Note: the PDK is modified. The flow below ran on ASAP7 with modified .lib files, in which the cells' delays, pin capacitances and power were randomly rescaled. The results are therefore not those of the original ASAP7. The other PDK files (.lef, .gds, wire RC) are unchanged.

$ cat src/rtl/lane_packer.sv
// Serial-to-parallel lane packer with fill/output double buffering.
// Narrow lanes are accumulated LSB-first into a wide word that is presented on a registered valid/ready port.
module lane_packer #(
  parameter int unsigned LANES  = 2,
  parameter int unsigned LANE_W = 4
) (
  input  logic                        clk,
  input  logic                        rst,
  input  logic                        in_valid,
  output logic                        in_ready,
  input  logic [LANE_W-1:0]           in_data,
  input  logic                        in_last,
  output logic                        out_valid,
  input  logic                        out_ready,
  output logic [LANES*LANE_W-1:0]     out_data,
  output logic [$clog2(LANES+1)-1:0]  out_count
);

  localparam int unsigned IDX_W = (LANES > 2) ? $clog2(LANES) : 1;
  localparam int unsigned CNT_W = $clog2(LANES + 1);

  typedef enum logic {
    FILL = 1'b0,
    FULL = 1'b1
  } state_t;

  state_t                         r_state;
  logic [IDX_W-1:0]               r_idx;
  logic [LANES-1:0][LANE_W-1:0]   r_fill;
  logic [CNT_W-1:0]               r_park_count;
  logic                           r_out_valid;
  logic [LANES*LANE_W-1:0]        r_out_data;
  logic [CNT_W-1:0]               r_out_count;

  logic                           w_accept;
  logic                           w_complete;
  logic                           w_out_free;
  logic                           w_out_take;
  logic [CNT_W-1:0]               w_count;
  logic [LANES-1:0][LANE_W-1:0]   w_word;

  assign in_ready   = (r_state == FILL) && !rst;
  assign w_accept   = in_valid && in_ready;
  assign w_complete = (r_idx == IDX_W'(LANES - 1)) || in_last;
  assign w_out_take = r_out_valid && out_ready;
  assign w_out_free = !r_out_valid || out_ready;
  assign w_count    = CNT_W'(r_idx) + CNT_W'(1);

  // Completed word: lanes below idx from the fill buffer, the incoming lane at idx, zeros above
  always_comb begin
    w_word = '0;
    for (int i = 0; i < int'(LANES); i++) begin
      if (IDX_W'(i) < r_idx) begin
        w_word[i] = r_fill[i];
      end else if (IDX_W'(i) == r_idx) begin
        w_word[i] = in_data;
      end
    end
  end

  always_ff @(posedge clk or posedge rst) begin
    if (rst) begin
      r_state      <= FILL;
      r_idx        <= '0;
      r_fill       <= '0;
      r_park_count <= '0;
      r_out_valid  <= 1'b0;
      r_out_data   <= '0;
      r_out_count  <= '0;
    end else begin
      if (w_out_take) begin
        r_out_valid <= 1'b0;
      end
      case (r_state)
        FILL: begin
          if (w_accept) begin
            if (!w_complete) begin
              r_fill[r_idx] <= in_data;
              r_idx         <= r_idx + IDX_W'(1);
            end else begin
              r_idx <= '0;
              if (w_out_free) begin
                r_fill      <= '0;
                r_out_data  <= w_word;
                r_out_count <= w_count;
                r_out_valid <= 1'b1;
              end else begin
                // Output slot busy: the fill buffer holds the finished word until it drains
                r_fill       <= w_word;
                r_park_count <= w_count;
                r_state      <= FULL;
              end
            end
          end
        end
        FULL: begin
          if (w_out_take) begin
            r_out_data  <= r_fill;
            r_out_count <= r_park_count;
            r_out_valid <= 1'b1;
            r_fill      <= '0;
            r_state     <= FILL;
          end
        end
        default: r_state <= FILL;
      endcase
    end
  end

  assign out_valid = r_out_valid;
  assign out_data  = r_out_data;
  assign out_count = r_out_count;

endmodule

$ cat config.mk
export PLATFORM = asap7
export DESIGN_NAME = lane_packer
export DESIGN_NICKNAME = d
export VERILOG_FILES = /design/src/rtl/lane_packer.sv
export SDC_FILE = /design/constraint.sdc
export NUM_CORES = 1
export LEC_CHECK = 0
export ABC_CLOCK_PERIOD_IN_PS = 210
export BUFFER_PORTS_ARGS = -buffer_cell BUFx4_ASAP7_75t_R
export CORE_MARGIN = 2.5
export CORE_UTILIZATION = 58
export CORNER = TC
export DETAILED_ROUTE_END_ITERATION = 10
export PLACE_DENSITY = 0.88
export SYNTH_ARGS = -nofsm -noshare
export SYNTH_HDL_FRONTEND = slang
export SYNTH_SLANG_ARGS = --single-unit
export TC_NLDM_LIB_FILES = /design/modified/asap7sc7p5t_AO_RVT_TT_nldm_211120.lib /design/modified/asap7sc7p5t_INVBUF_RVT_TT_nldm_220122.lib /design/modified/asap7sc7p5t_OA_RVT_TT_nldm_211120.lib /design/modified/asap7sc7p5t_SIMPLE_RVT_TT_nldm_211120.lib /design/modified/asap7sc7p5t_SEQ_RVT_TT_nldm_220123.lib
$ cat constraint.sdc
# times in ps, capacitances in fF
create_clock -name clk -period 210 [get_ports clk]
set_clock_uncertainty 10 [all_clocks]
set_input_delay 31.5 -clock clk [delete_from_list [all_inputs] [get_ports clk]]
set_output_delay 31.5 -clock clk [all_outputs]
set_load 2 [all_outputs]
$ cat asap7_excerpts/config.mk
# Some lines of asap7/config.mk
# The design's config.mk overrides what is set with ?=.
export DONT_USE_CELLS          = *x1p*_ASAP7* *xp*_ASAP7*
export DONT_USE_CELLS          += SDF* ICG*
export MIN_ROUTING_LAYER       ?= M2
export MIN_CLK_ROUTING_LAYER   ?= M4
export MAX_ROUTING_LAYER       ?= M7
$ cat asap7_excerpts/tech.lef
# Some lines of asap7/lef/asap7_tech_1x_201209.lef
LAYER M2
  TYPE ROUTING ;
  DIRECTION HORIZONTAL ;
  WIDTH 0.018 ;
  PITCH 0.045 0.036 ;
END M2
LAYER M3
  TYPE ROUTING ;
  DIRECTION VERTICAL ;
  PITCH 0.036 ;
  WIDTH 0.018 ;
END M3
LAYER M4
  TYPE ROUTING ;
  DIRECTION HORIZONTAL ;
  PITCH 0.048 ;
  WIDTH 0.024 ;
END M4
LAYER M5
  TYPE ROUTING ;
  DIRECTION VERTICAL ;
  PITCH 0.048 ;
  WIDTH 0.024 ;
END M5
LAYER M6
  TYPE ROUTING ;
  DIRECTION HORIZONTAL ;
  PITCH 0.064 ;
  WIDTH 0.032 ;
END M6
LAYER M7
  TYPE ROUTING ;
  DIRECTION VERTICAL ;
  PITCH 0.064 ;
  WIDTH 0.032 ;
  TYPE ROUTING ;
  DIRECTION VERTICAL ;
END M7
# Some lines of asap7/lef/asap7sc7p5t_28_R_1x_220121a.lef
SITE asap7sc7p5t
  CLASS CORE ;
  SIZE 0.054 BY 0.270 ;
END asap7sc7p5t
$ cat asap7_excerpts/setRC.tcl
# Some lines of asap7/setRC.tcl
# kohm/um and fF/um, for estimates until the routed wires are extracted.
set_layer_rc -layer M2 -resistance 4.62311E-02 -capacitance 1.84542E-01
set_layer_rc -layer M3 -resistance 3.63251E-02 -capacitance 1.53955E-01
set_layer_rc -layer M4 -resistance 2.03083E-02 -capacitance 1.89434E-01
set_layer_rc -layer M5 -resistance 1.93005E-02 -capacitance 1.71593E-01
set_layer_rc -layer M6 -resistance 1.18619E-02 -capacitance 1.76146E-01
set_layer_rc -layer M7 -resistance 1.25311E-02 -capacitance 1.47030E-01
set_wire_rc -signal -resistance 3.23151E-02 -capacitance 1.73323E-01
set_wire_rc -clock -resistance 5.13971E-02 -capacitance 1.44549E-01
$ cat asap7_excerpts/modified/cells.lib
/* Modified .lib (not the original ASAP7 values) */
/* An excerpt, not the whole library; the values are the modified ones that the flow read. It holds,
   for a selection of cell families, the type with the most total area after synthesis. It also
   covers part of the worst setup path after layout. Some of that path's arcs have their delay
   table, with only the index points near the path's slews and loads. Where several tables fit an
   arc's edges, the slowest sets its delay; tables that set no delay on this path are left out. The
   other tables are samples, cut to their first index points. All files have the units and
   conditions of the first. Other cells, attributes and tables are omitted. */
/* /design/modified/asap7sc7p5t_AO_RVT_TT_nldm_211120.lib (modified) */
library (asap7sc7p5t_AO_RVT_TT_nldm_211120) {
  delay_model : table_lookup;
  capacitive_load_unit (1,ff);
  leakage_power_unit : "1pW";
  time_unit : "1ps";
  voltage_unit : "1V";
  nom_voltage : 0.7;
  lu_table_template (delay_template_7x7_x1) {
    variable_1 : input_net_transition;
    variable_2 : total_output_net_capacitance;
  }
  cell (AO21x1_ASAP7_75t_R) {
    area : 0.08748;
    pin (Y) {
      direction : output;
      function : "(A1 * A2) + (B)";
      max_capacitance : 46.08;
      timing () {
        related_pin : "B";
        timing_sense : positive_unate;
        timing_type : combinational;
        when : "(!A1 * A2)";
        cell_fall (delay_template_7x7_x1) {
          index_1 ("10, 20, 40");
          index_2 ("2.88, 5.76");
          values ( \
            "25.8174, 34.0434", \
            "27.9827, 36.2148", \
            "31.818, 40.0918" \
          );
        }
      }
    }
    pin (A1) {
      direction : input;
      capacitance : 0.394778;
    }
    pin (A2) {
      direction : input;
      capacitance : 0.404714;
    }
    pin (B) {
      direction : input;
      capacitance : 0.405223;
    }
  }
  cell (AO221x1_ASAP7_75t_R) {
    area : 0.1458;
    leakage_power () {
      value : 91.6953;
    }
    pin (Y) {
      direction : output;
      function : "(A1 * A2) + (B1 * B2) + (C)";
      max_capacitance : 46.08;
    }
    pin (A1) {
      direction : input;
      capacitance : 0.335056;
    }
    pin (A2) {
      direction : input;
      capacitance : 0.3107;
    }
    pin (B1) {
      direction : input;
      capacitance : 0.367664;
    }
    pin (B2) {
      direction : input;
      capacitance : 0.344317;
    }
    pin (C) {
      direction : input;
      capacitance : 0.341977;
    }
  }
  cell (AOI22x1_ASAP7_75t_R) {
    area : 0.1458;
    pin (Y) {
      direction : output;
      function : "(!A1 * !B1) + (!A1 * !B2) + (!A2 * !B1) + (!A2 * !B2)";
      max_capacitance : 46.08;
      timing () {
        related_pin : "A2";
        timing_sense : negative_unate;
        timing_type : combinational;
        when : "(A1 * !B1 * B2)";
        cell_rise (delay_template_7x7_x1) {
          index_1 ("20, 40, 80");
          index_2 ("1.44, 2.88, 5.76");
          values ( \
            "16.0636, 20.9619, 30.5634", \
            "20.83, 26.5549, 36.3159", \
            "27.2105, 34.843, 47.054" \
          );
        }
      }
    }
    pin (A1) {
      direction : input;
      capacitance : 0.760587;
    }
    pin (A2) {
      direction : input;
      capacitance : 0.855884;
    }
    pin (B1) {
      direction : input;
      capacitance : 0.693993;
    }
    pin (B2) {
      direction : input;
      capacitance : 0.796158;
    }
  }
}
/* /design/modified/asap7sc7p5t_INVBUF_RVT_TT_nldm_220122.lib (modified) */
library (asap7sc7p5t_INVBUF_RVT_TT_nldm_211120) {
  lu_table_template (delay_template_7x7_x1) {
    variable_1 : input_net_transition;
    variable_2 : total_output_net_capacitance;
  }
  power_lut_template (power_template_7x7_x1) {
    variable_1 : input_transition_time;
    variable_2 : total_output_net_capacitance;
  }
  cell (BUFx2_ASAP7_75t_R) {
    area : 0.0729;
    leakage_power () {
      value : 84.5841;
    }
    pin (Y) {
      direction : output;
      function : "A";
      max_capacitance : 92.16;
      timing () {
        related_pin : "A";
        timing_sense : positive_unate;
        timing_type : combinational;
        cell_rise (delay_template_7x7_x1) {
          index_1 ("5, 10");
          index_2 ("1.44, 2.88, 5.76");
          values ( \
            "9.42651, 11.2721, 14.5978", \
            "10.416, 12.2228, 15.6095" \
          );
        }
      }
      internal_power () {
        related_pin : "A";
        rise_power (power_template_7x7_x1) {
          index_1 ("5, 10, 20");
          index_2 ("1.44, 2.88");
          values ( \
            "0.187696, 0.196672", \
            "0.18376, 0.191991", \
            "0.175566, 0.18082" \
          );
        }
      }
    }
    pin (A) {
      direction : input;
      capacitance : 0.502222;
    }
  }
  cell (INVx1_ASAP7_75t_R) {
    area : 0.04374;
    leakage_power () {
      value : 45.5313;
    }
    pin (Y) {
      direction : output;
      function : "!A";
      max_capacitance : 46.08;
      timing () {
        related_pin : "A";
        timing_sense : negative_unate;
        timing_type : combinational;
        cell_rise (delay_template_7x7_x1) {
          index_1 ("5, 10");
          index_2 ("0.72, 1.44, 2.88");
          values ( \
            "4.21336, 6.00316, 9.50105", \
            "5.30661, 7.0857, 10.5609" \
          );
        }
      }
    }
    pin (A) {
      direction : input;
      capacitance : 0.51454;
    }
  }
}
/* /design/modified/asap7sc7p5t_OA_RVT_TT_nldm_211120.lib (modified) */
library (asap7sc7p5t_OA_RVT_TT_nldm_211120) {
  lu_table_template (delay_template_7x7_x1) {
    variable_1 : input_net_transition;
    variable_2 : total_output_net_capacitance;
  }
  power_lut_template (power_template_7x7_x1) {
    variable_1 : input_transition_time;
    variable_2 : total_output_net_capacitance;
  }
  cell (OA21x2_ASAP7_75t_R) {
    area : 0.10206;
    leakage_power () {
      value : 184.935;
    }
    pin (Y) {
      direction : output;
      function : "(A1 * B) + (A2 * B)";
      max_capacitance : 92.16;
      timing () {
        related_pin : "A2";
        timing_sense : positive_unate;
        timing_type : combinational;
        cell_rise (delay_template_7x7_x1) {
          index_1 ("40, 80");
          index_2 ("1.44, 2.88, 5.76");
          values ( \
            "16.4473, 18.4767, 21.9332", \
            "20.2618, 22.3067, 25.791" \
          );
        }
      }
      internal_power () {
        related_pin : "B";
        when : "(!A1 * A2)";
        rise_power (power_template_7x7_x1) {
          index_1 ("5, 10, 20");
          index_2 ("1.44, 2.88, 5.76");
          values ( \
            "0.166483, 0.174528, 0.182691", \
            "0.162934, 0.170736, 0.179108", \
            "0.158923, 0.162535, 0.171627" \
          );
        }
      }
    }
    pin (A1) {
      direction : input;
      capacitance : 0.404919;
    }
    pin (A2) {
      direction : input;
      capacitance : 0.42697;
    }
    pin (B) {
      direction : input;
      capacitance : 0.418037;
    }
  }
}
/* /design/modified/asap7sc7p5t_SIMPLE_RVT_TT_nldm_211120.lib (modified) */
library (asap7sc7p5t_SIMPLE_RVT_TT_nldm_211120) {
  lu_table_template (delay_template_7x7_x1) {
    variable_1 : input_net_transition;
    variable_2 : total_output_net_capacitance;
  }
  cell (AND2x2_ASAP7_75t_R) {
    area : 0.08748;
    leakage_power () {
      value : 127.318;
    }
    pin (Y) {
      direction : output;
      function : "(A * B)";
      max_capacitance : 92.16;
      timing () {
        related_pin : "A";
        timing_sense : positive_unate;
        timing_type : combinational;
        cell_rise (delay_template_7x7_x1) {
          index_1 ("5, 10");
          index_2 ("1.44, 2.88");
          values ( \
            "10.3994, 12.3171", \
            "11.0477, 12.9596" \
          );
        }
      }
    }
    pin (A) {
      direction : input;
      capacitance : 0.41566;
    }
    pin (B) {
      direction : input;
      capacitance : 0.452637;
    }
  }
  cell (NAND2x1_ASAP7_75t_R) {
    area : 0.08748;
    leakage_power () {
      value : 104.921;
    }
    pin (Y) {
      direction : output;
      function : "(!A) + (!B)";
      max_capacitance : 46.08;
      timing () {
        related_pin : "A";
        timing_sense : negative_unate;
        timing_type : combinational;
        cell_rise (delay_template_7x7_x1) {
          index_1 ("5, 10, 20");
          index_2 ("0.72, 1.44");
          values ( \
            "6.4338, 8.27161", \
            "7.49735, 9.39548", \
            "9.76543, 11.6278" \
          );
        }
      }
    }
    pin (A) {
      direction : input;
      capacitance : 0.980281;
    }
    pin (B) {
      direction : input;
      capacitance : 0.980428;
    }
  }
  cell (NOR2x1_ASAP7_75t_R) {
    area : 0.08748;
    leakage_power () {
      value : 83.7041;
    }
    pin (Y) {
      direction : output;
      function : "(!A * !B)";
      max_capacitance : 46.08;
    }
    pin (A) {
      direction : input;
      capacitance : 0.811102;
    }
    pin (B) {
      direction : input;
      capacitance : 0.823916;
    }
  }
  cell (NOR2x2_ASAP7_75t_R) {
    area : 0.1458;
    pin (Y) {
      direction : output;
      function : "(!A * !B)";
      max_capacitance : 92.16;
      timing () {
        related_pin : "A";
        timing_sense : negative_unate;
        timing_type : combinational;
        cell_fall (delay_template_7x7_x1) {
          index_1 ("20, 40");
          index_2 ("2.88, 5.76, 11.52");
          values ( \
            "14.6191, 18.9262, 27.3376", \
            "19.5002, 24.9145, 33.6344" \
          );
        }
      }
    }
    pin (A) {
      direction : input;
      capacitance : 1.56394;
    }
    pin (B) {
      direction : input;
      capacitance : 1.66117;
    }
  }
  cell (OR2x2_ASAP7_75t_R) {
    area : 0.08748;
    leakage_power () {
      value : 198.246;
    }
    pin (Y) {
      direction : output;
      function : "(A) + (B)";
      max_capacitance : 92.16;
      timing () {
        related_pin : "A";
        timing_sense : positive_unate;
        timing_type : combinational;
        cell_rise (delay_template_7x7_x1) {
          index_1 ("5, 10");
          index_2 ("1.44, 2.88, 5.76");
          values ( \
            "18.1294, 21.4352, 27.3488", \
            "19.858, 23.1794, 29.0957" \
          );
        }
      }
    }
    pin (A) {
      direction : input;
      capacitance : 0.380038;
    }
    pin (B) {
      direction : input;
      capacitance : 0.390573;
    }
  }
  cell (TIEHIx1_ASAP7_75t_R) {
    area : 0.04374;
    leakage_power () {
      value : 0.990821;
    }
    pin (H) {
      direction : output;
      function : "1";
    }
  }
}
/* /design/modified/asap7sc7p5t_SEQ_RVT_TT_nldm_220123.lib (modified) */
library (asap7sc7p5t_SEQ_RVT_TT_nldm_220123) {
  lu_table_template (delay_template_7x7) {
    variable_1 : input_net_transition;
    variable_2 : total_output_net_capacitance;
  }
  power_lut_template (passive_power_template_7x1) {
    variable_1 : input_transition_time;
  }
  cell (DFFASRHQNx1_ASAP7_75t_R) {
    area : 0.37908;
    leakage_power () {
      value : 305.868;
    }
    pin (QN) {
      direction : output;
      function : "IQN";
      max_capacitance : 46.08;
      timing () {
        related_pin : "CLK";
        timing_sense : non_unate;
        timing_type : rising_edge;
        cell_rise (delay_template_7x7) {
          index_1 ("10, 20, 40");
          index_2 ("2.88, 5.76");
          values ( \
            "58.7228, 71.1378", \
            "61.6826, 74.0934", \
            "66.5878, 79.0021" \
          );
        }
      }
    }
    pin (CLK) {
      direction : input;
      capacitance : 0.45827;
      internal_power () {
        when : "(!D * !RESETN * !SETN * !QN)";
        rise_power (passive_power_template_7x1) {
          index_1 ("5, 10, 20");
          values ( \
            "0.202931, 0.200722, 0.197013" \
          );
        }
      }
    }
    pin (D) {
      direction : input;
      capacitance : 0.556062;
    }
    pin (RESETN) {
      direction : input;
      capacitance : 0.732392;
    }
    pin (SETN) {
      direction : input;
      capacitance : 1.06866;
    }
    ff (IQN,IQNN) {
      clear : "!SETN";
      clocked_on : "CLK";
      next_state : "!D";
      preset : "!RESETN";
    }
  }
}
The following results are with the modified .lib, not the original.
# Word level (Yosys, flattened, before mapping)
# Cells that the tools add are included.
dict set report totals {
  regBits 23
  out_inout_bits 12
  elab_cells 64
}
dict set report classes {
  n_addsub 2
  magnitude_cmp 3
  n_eq_ne 4
  muxes 33
  bitwise_logic 2
  n_reduce_logical 12
}
# op n
set op_table {}
lappend op_table {{2-to-1 mux 8 bit} 8}
lappend op_table {{case mux 8 bit (2 select lines)} 2}
lappend op_table {{2-to-1 mux 4 bit} 4}
lappend op_table {{2-to-1 mux 1 bit} 10}
lappend op_table {{bitwise mux 8 bit} 1}
lappend op_table {{2-to-1 mux 2 bit} 4}
lappend op_table {{AND reduction 4 bit} 2}
lappend op_table {{!= test 2 bit, second input constant} 3}
lappend op_table {{demux 4 bit (select 1 bit)} 1}
lappend op_table {{logical AND 1 bit} 4}
lappend op_table {{case mux 1 bit (2 select lines)} 2}
lappend op_table {{case mux 2 bit (2 select lines)} 1}
lappend op_table {{AND reduction 2 bit} 2}
lappend op_table {{adder 1 x 1 -> 2 bit, second input constant} 1}
lappend op_table {{logical NOT 1 bit} 2}
lappend op_table {{logical OR 1 bit} 2}
lappend op_table {{< comparator 1 x 2 -> 1 bit, second input constant} 1}
lappend op_table {{!= test 2 x 1 -> 1 bit, second input constant} 1}
lappend op_table {{NOT 1 bit} 2}
lappend op_table {{adder 1 bit, second input constant} 1}
lappend op_table {{>= comparator 1 bit, second input constant} 1}
lappend op_table {{< comparator 1 bit, first input constant} 1}

# Depth between registers and ports, before layout
dict set report logic_depth {
  depth_word 8
  depth_mapped 7
  ltp_nobuf 4
}

# Least setup slack after synthesis
# Ideal clock, no wire load.
dict set report synth_path {
  kind {input port to flip-flop}
  start {input port rst}
  end {register r_fill[4] (netlist bit)}
  arrival_ps 163.0
  required_time_ps 184.2
  slack_ps 21.1
  cell_stages 6
  path_cell_list {INVx1 > AO32x1 > BUFx2 > AND2x2 > AO21x1 > BUFx2}
}
dict set report synth_via {
  elab_chain_len 5
}
# element line_no
set synth_lines {}
lappend synth_lines {{from (decl)} 8} ;# input logic rst,
lappend synth_lines {{logical NOT 1 bit (no line)} n/a}
lappend synth_lines {{logical AND 1 bit} 42} ;# assign in_ready = (r_state == FILL) && !rst;
lappend synth_lines {{logical AND 1 bit} 43} ;# assign w_accept = in_valid && in_ready;
lappend synth_lines {{!= test 2 bit (no line)} n/a}
lappend synth_lines {{AND reduction 2 bit (no line)} n/a}
lappend synth_lines {{to (signal, indexed assignment)} 78} ;# r_fill[r_idx] <= in_data;
lappend synth_lines {{to (signal assigned)} 89} ;# r_fill <= w_word;
lappend synth_lines {{to (decl)} 29} ;# logic [LANES-1:0][LANE_W-1:0] r_fill;
# Every way passes these cells.
# A chain may end at the register's enable or synchronous reset.

# Worst setup path in the final report
dict set report layout_path {
  start {register r_out_valid (netlist: out_valid)}
  end {register r_out_data[5] (netlist: out_data[5])}
}
dict set report layout_via {
  elab_chain_len 4
}
# element line_no
set layout_lines {}
lappend layout_lines {{from (decl)} 31} ;# logic r_out_valid;
lappend layout_lines {{from (signal assigned)} 67} ;# r_out_valid <= 1'b0;
lappend layout_lines {{from (signal assigned)} 72} ;# r_out_valid <= 1'b0;
lappend layout_lines {{from (signal assigned)} 86} ;# r_out_valid <= 1'b1;
lappend layout_lines {{logical NOT 1 bit} 46} ;# assign w_out_free = !r_out_valid || out_ready;
lappend layout_lines {{logical OR 1 bit} 46}
lappend layout_lines {{!= test 2 bit (no line)} n/a}
lappend layout_lines {{AND reduction 4 bit (no line) (*)} n/a}
lappend layout_lines {{to (signal assigned)} 84} ;# r_out_data <= w_word;
lappend layout_lines {{to (signal assigned)} 98} ;# r_out_data <= r_fill;
lappend layout_lines {{to (decl)} 32} ;# logic [LANES*LANE_W-1:0] r_out_data;
# Mark *: on every way between the ends. The rest lies on a longest branch, timed or not.

# The excerpt's cells in the synthesized netlist
# cell_type n area_um2
set synth_cell_usage {}
lappend synth_cell_usage {DFFASRHQNx1 23 8.719}
lappend synth_cell_usage {OA21x2 13 1.327}
lappend synth_cell_usage {BUFx2 18 1.312}
lappend synth_cell_usage {AO221x1 8 1.166}
lappend synth_cell_usage {AO21x1 11 0.962}
lappend synth_cell_usage {INVx1 20 0.875}
lappend synth_cell_usage {AND2x2 7 0.612}
lappend synth_cell_usage {NAND2x1 7 0.612}
lappend synth_cell_usage {NOR2x1 4 0.350}
lappend synth_cell_usage {OR2x2 2 0.175}
lappend synth_cell_usage {AOI22x1 1 0.146}
lappend synth_cell_usage {NOR2x2 1 0.146}
lappend synth_cell_usage {TIEHIx1 1 0.044}
lappend synth_cell_usage {{types not in the excerpt (12)} 39 4.680}
lappend synth_cell_usage {{all cells} 155 21.126}

# Slew, load and delay along the final worst setup path
# Loads are pin plus wire capacitance. Wire resistance can move a delay away from a plain table lookup.
dict set report layout_launch {
  kind {flip-flop to flip-flop}
  launch_clock_arrival_ps 26.0
}
# cell_type pins edge_in_out wire_delay_in_ps input_slew_ps load_cap_fF arc_delay_ps t_out_ps
set layout_arcs {}
lappend layout_arcs {DFFASRHQNx1 {CLK -> QN} {rise -> rise} 0.0 22.9 3.13 63.4 89.4}
lappend layout_arcs {NOR2x2 {A -> Y} {rise -> fall} 0.2 36.9 4.07 20.8 110.4}
lappend layout_arcs {AO21x1 {B -> Y} {fall -> fall} 0.3 22.4 5.41 35.1 145.8}
lappend layout_arcs {AOI22x1 {A2 -> Y} {fall -> rise} 1.0 36.7 5.11 33.0 179.8}
lappend layout_arcs {OA21x2 {A2 -> Y} {rise -> rise} 0.5 48.5 0.73 16.3 196.5}
dict set report layout_path_end {
  arrival_ps 196.6
  required_time_ps 211.8
  slack_ps 15.2
}

The following results are with the modified .lib, not the original.
==> results.md <==
* Status: finished clean
* Setup repair bufs after CTS at 0
* CTS tree: done
* Die width at ~11 um
* CP Data Required Time at about 210 ps
* Max Slew Vio Count at 0
* Mapped cell area at approximately 21 um^2
* Vias at approximately 1300
* FF+latch count, synth at 23
* Worst r2r path cells at 4
* Die area at between 100 and 150 um^2
* Crit Path Category: reg -> reg
* Synth Instances at 155
* PD cells at about 24000 nW/um^2
* Unrepaired setup endpoints after global routing: false
* Pre-CTS WS at between 20 and 25 ps
* Switching share of power at between 30 and 40%
* Crit. Startpoint: out_valid$_DFF_PP0_
* Post-DP HPWL at 297 um
* Worst-path cell chain: NOR2x2 > AO21x1 > AOI22x1 > OA21x2
* TritonCTS Buffers at 3
* Drc violations at 0
* Share of layout cells above drive strength 1 at 33.7%
* Synth warn at 1
* Post-synthesis sequential area ratio at 41.3%
* Area Overhead vs Synth at 11.8%
* Switching power at around 0.22 mW
* Clk slew on worst S/H paths at 23 ps
* Routed WL at ~360 um
* Row count at 21
* Drt pass-1 iters at 3
* First-pass GRT wire length at 612 um
* Max Fclk at 5130 MHz
* # port buffers at 20
* Final setup margin at approximately 15 ps
* Comb pwr share at approximately three fifths
* Pin count of the biggest net entering global routing at 32
* Number of global-route vias before repair at roughly 1300
* Crit share post-route at about 90%
* Average routed wire per standard cell at approximately 1.7 um
* Global route total overflow at 0
* Post-Syn Area per Cell at roughly 0.14 um^2
* Setup TNS at 0 ps
* Slew of the pin with the lowest slew margin at 51.9 ps
* Post-DRT Antenna Nets at 0
* Max_cap viols at 0
* Clock power share at 10.2%
* Sequential power share at 30.3%
* M2 Wirelength at around 140 um
* VDD IR max at between 5 and 6 mV
* Hold violation count in the final report at 0
* Drt via density at roughly 6
* Critical-path maximum fanout at 12
* Fillers at approximately 170
* Core area at roughly 34 um^2
* CP arrival at between 150 and 200 ps
* Clock Root Buffer: BUFx2
* M3 Wirelength at ~180 um
* Total number of H-tree levels at 1
* Cell variety after synth at 25
* Antenna fix cells at 0
* Slowest CP cell: DFFASRHQNx1
* Maximum clock insertion buffer count at 2
* Critical Path Start Type: flip-flop
* Crit path time final at ~190 ps
* CP endpoint: out_data[5]$_DFFE_PP0P_
* Leak Pwr at approximately 13 nW
* Rel. slew slack at between 80% and 90%
* Final setup viols at 0
* Num ports at 21
* Finished Cell Area at between 20 and 25 um^2
* Worst-skew pair later-pin latency at 27 ps
* Reg-to-Reg End: out_data[5]$_DFFE_PP0P_
* Worst R2R Setup Slack at around 15 ps
* Worst R2R Start: out_valid$_DFF_PP0_
* GRT Total Usage at under 10%
* Final #Nets at around 190
* 1st-iter DRT viols at 66
* Initial Utilization at between 60 and 70%
* Routability cong. at 0.473
* Crit end category: flip-flop
* Max incr delay on CP at about 63 ps
* M4 WL at approximately 35 um
* P_int at roughly 0.35 mW
* Die Y at 11.0 um
* Clk sink count at 23
* Placed inst area at 23.3 um^2
* Hold Crit Class: in -> async
==> sequential cells by signal (all words and copies together), names as in the netlist <==
name / cells
r_state: 1
out_count: 2
out_data: 8
r_idx: 1
r_park_count: 2
out_valid: 1
r_fill: 8
==> cell families after synthesis <==
family | count (synthesis) | synth area share, %
AO/OA/AOI/OAI | 52 | 30.6
flip-flops | 23 | 41.3
other | 1 | 0.207
buffers and inverters | 51 | 15.9
AND/OR/NAND/NOR | 28 | 12.0
==> Yosys cell counts <==
library cell,count,area (um^2)
DFFASRHQNx1,23,8.72
INVx1,20,0.875
BUFx2,18,1.31
OA21x2,13,1.33
AO21x1,11,0.962
BUFx3,11,0.962
AO221x1,8,1.17
AND2x2,7,0.612
NAND2x1,7,0.612
AOI21x1,6,0.700
AND3x1,5,0.437
AO22x1,5,0.656
AO31x2,4,0.933
NOR2x1,4,0.350
AO222x2,2,0.350
OR2x2,2,0.175
AND5x1,1,0.117
AO32x1,1,0.117
AOI22x1,1,0.146
BUFx6f,1,0.146
INVx2,1,0.0583
NOR2x2,1,0.146
OA211x2,1,0.117
OR3x1,1,0.0875
TIEHIx1,1,0.0437
==> worst min path at each step <==
stage / start / to / slack (ps)
2_1_floorplan: out_ready / r_park_count[0]$_DFFE_PP0P_ / 32
6_report: rst / r_idx$_DFFE_PP0P_ / 4
5_1_grt: rst / r_idx$_DFFE_PP0P_ / 4
4_1_cts: rst / r_idx$_DFFE_PP0P_ / 3
3_3_place_gp: rst / r_idx$_DFFE_PP0P_ / 28
3_5_place_dp: rst / r_idx$_DFFE_PP0P_ / 28
==> power groups by stage <==
| stage | clock [mW] | sequential, mW | combinational (mW) |
|---|---|---|---|
| finish | 0.0578 | 0.172 | 0.338 |
| global placement | 0 | 0.174 | 0.335 |
| CTS | 0.0591 | 0.173 | 0.342 |
| detailed placement | 0 | 0.176 | 0.340 |
| floorplan | 0 | 0.172 | 0.335 |
| global route | 0.0627 | 0.175 | 0.359 |
==> worst max-delay path, delay by kind of cell, from the launching register on <==
family	cells	cell delay (ps)
AND/OR/NAND/NOR	1	21
AO/OA/AOI/OAI	3	84
flip-flops	1	63
==> repair_timing <==
item | in CTS | in global routing
gates resized for setup | 0 | 0
hold buffers | 1 | 0
hold endpoints to repair | 5 | 0
==> placed cells by master (no fill, tap or decap), types with 5 or more instances in the layout <==
cell,netlist,final
AO21x1,11,11
AND3x1,5,5
INVx1,20,20
AND2x2,7,7
BUFx4,0,20
OA21x2,13,13
AOI21x1,6,6
AO22x1,5,5
DFFASRHQNx1,23,23
NAND2x1,7,7
AO221x1,8,8
TIEHIx1,1,23
==> stage by stage <==
step                      total power [mW]  utilization, %  cells  hold WS (ps)
after floorplan                      0.507               -    177          32.0
after global placement               0.509            68.4    212          27.7
after detailed placement             0.516            68.4    212          28.1
after CTS                            0.573            69.5    217          3.46
after global routing                 0.598            69.5    217          3.72
final                                0.568            69.5    217          3.63
==> layer usage <==
layer | part of all wire (%) | up-vias | global-route usage, %
M1 | - | 525 | -
M2 | 39 | 750 | 8.09
M3 | 50 | 55 | 7.53
M4 | 9.6 | 10 | 1.83
M5 | 1.9 | 0 | 0.867
M6 | 0 | 0 | 0
M7 | 0 | - | 0
==> cell type report <==
cell class / count / area (um^2) / area share, %
timing repair buffer: 24 / 2.43 / 10.3
tap: 42 / 1.22 / 5.19
multi-input combinational: 80 / 9.01 / 38.1
tie: 23 / 1.01 / 4.26
clock buffer: 3 / 0.219 / 0.926
sequential: 23 / 8.72 / 36.9
inverter: 21 / 0.933 / 3.95
clock inverter: 1 / 0.0729 / 0.309
Note: power is estimated with default switching activity, not from simulation.
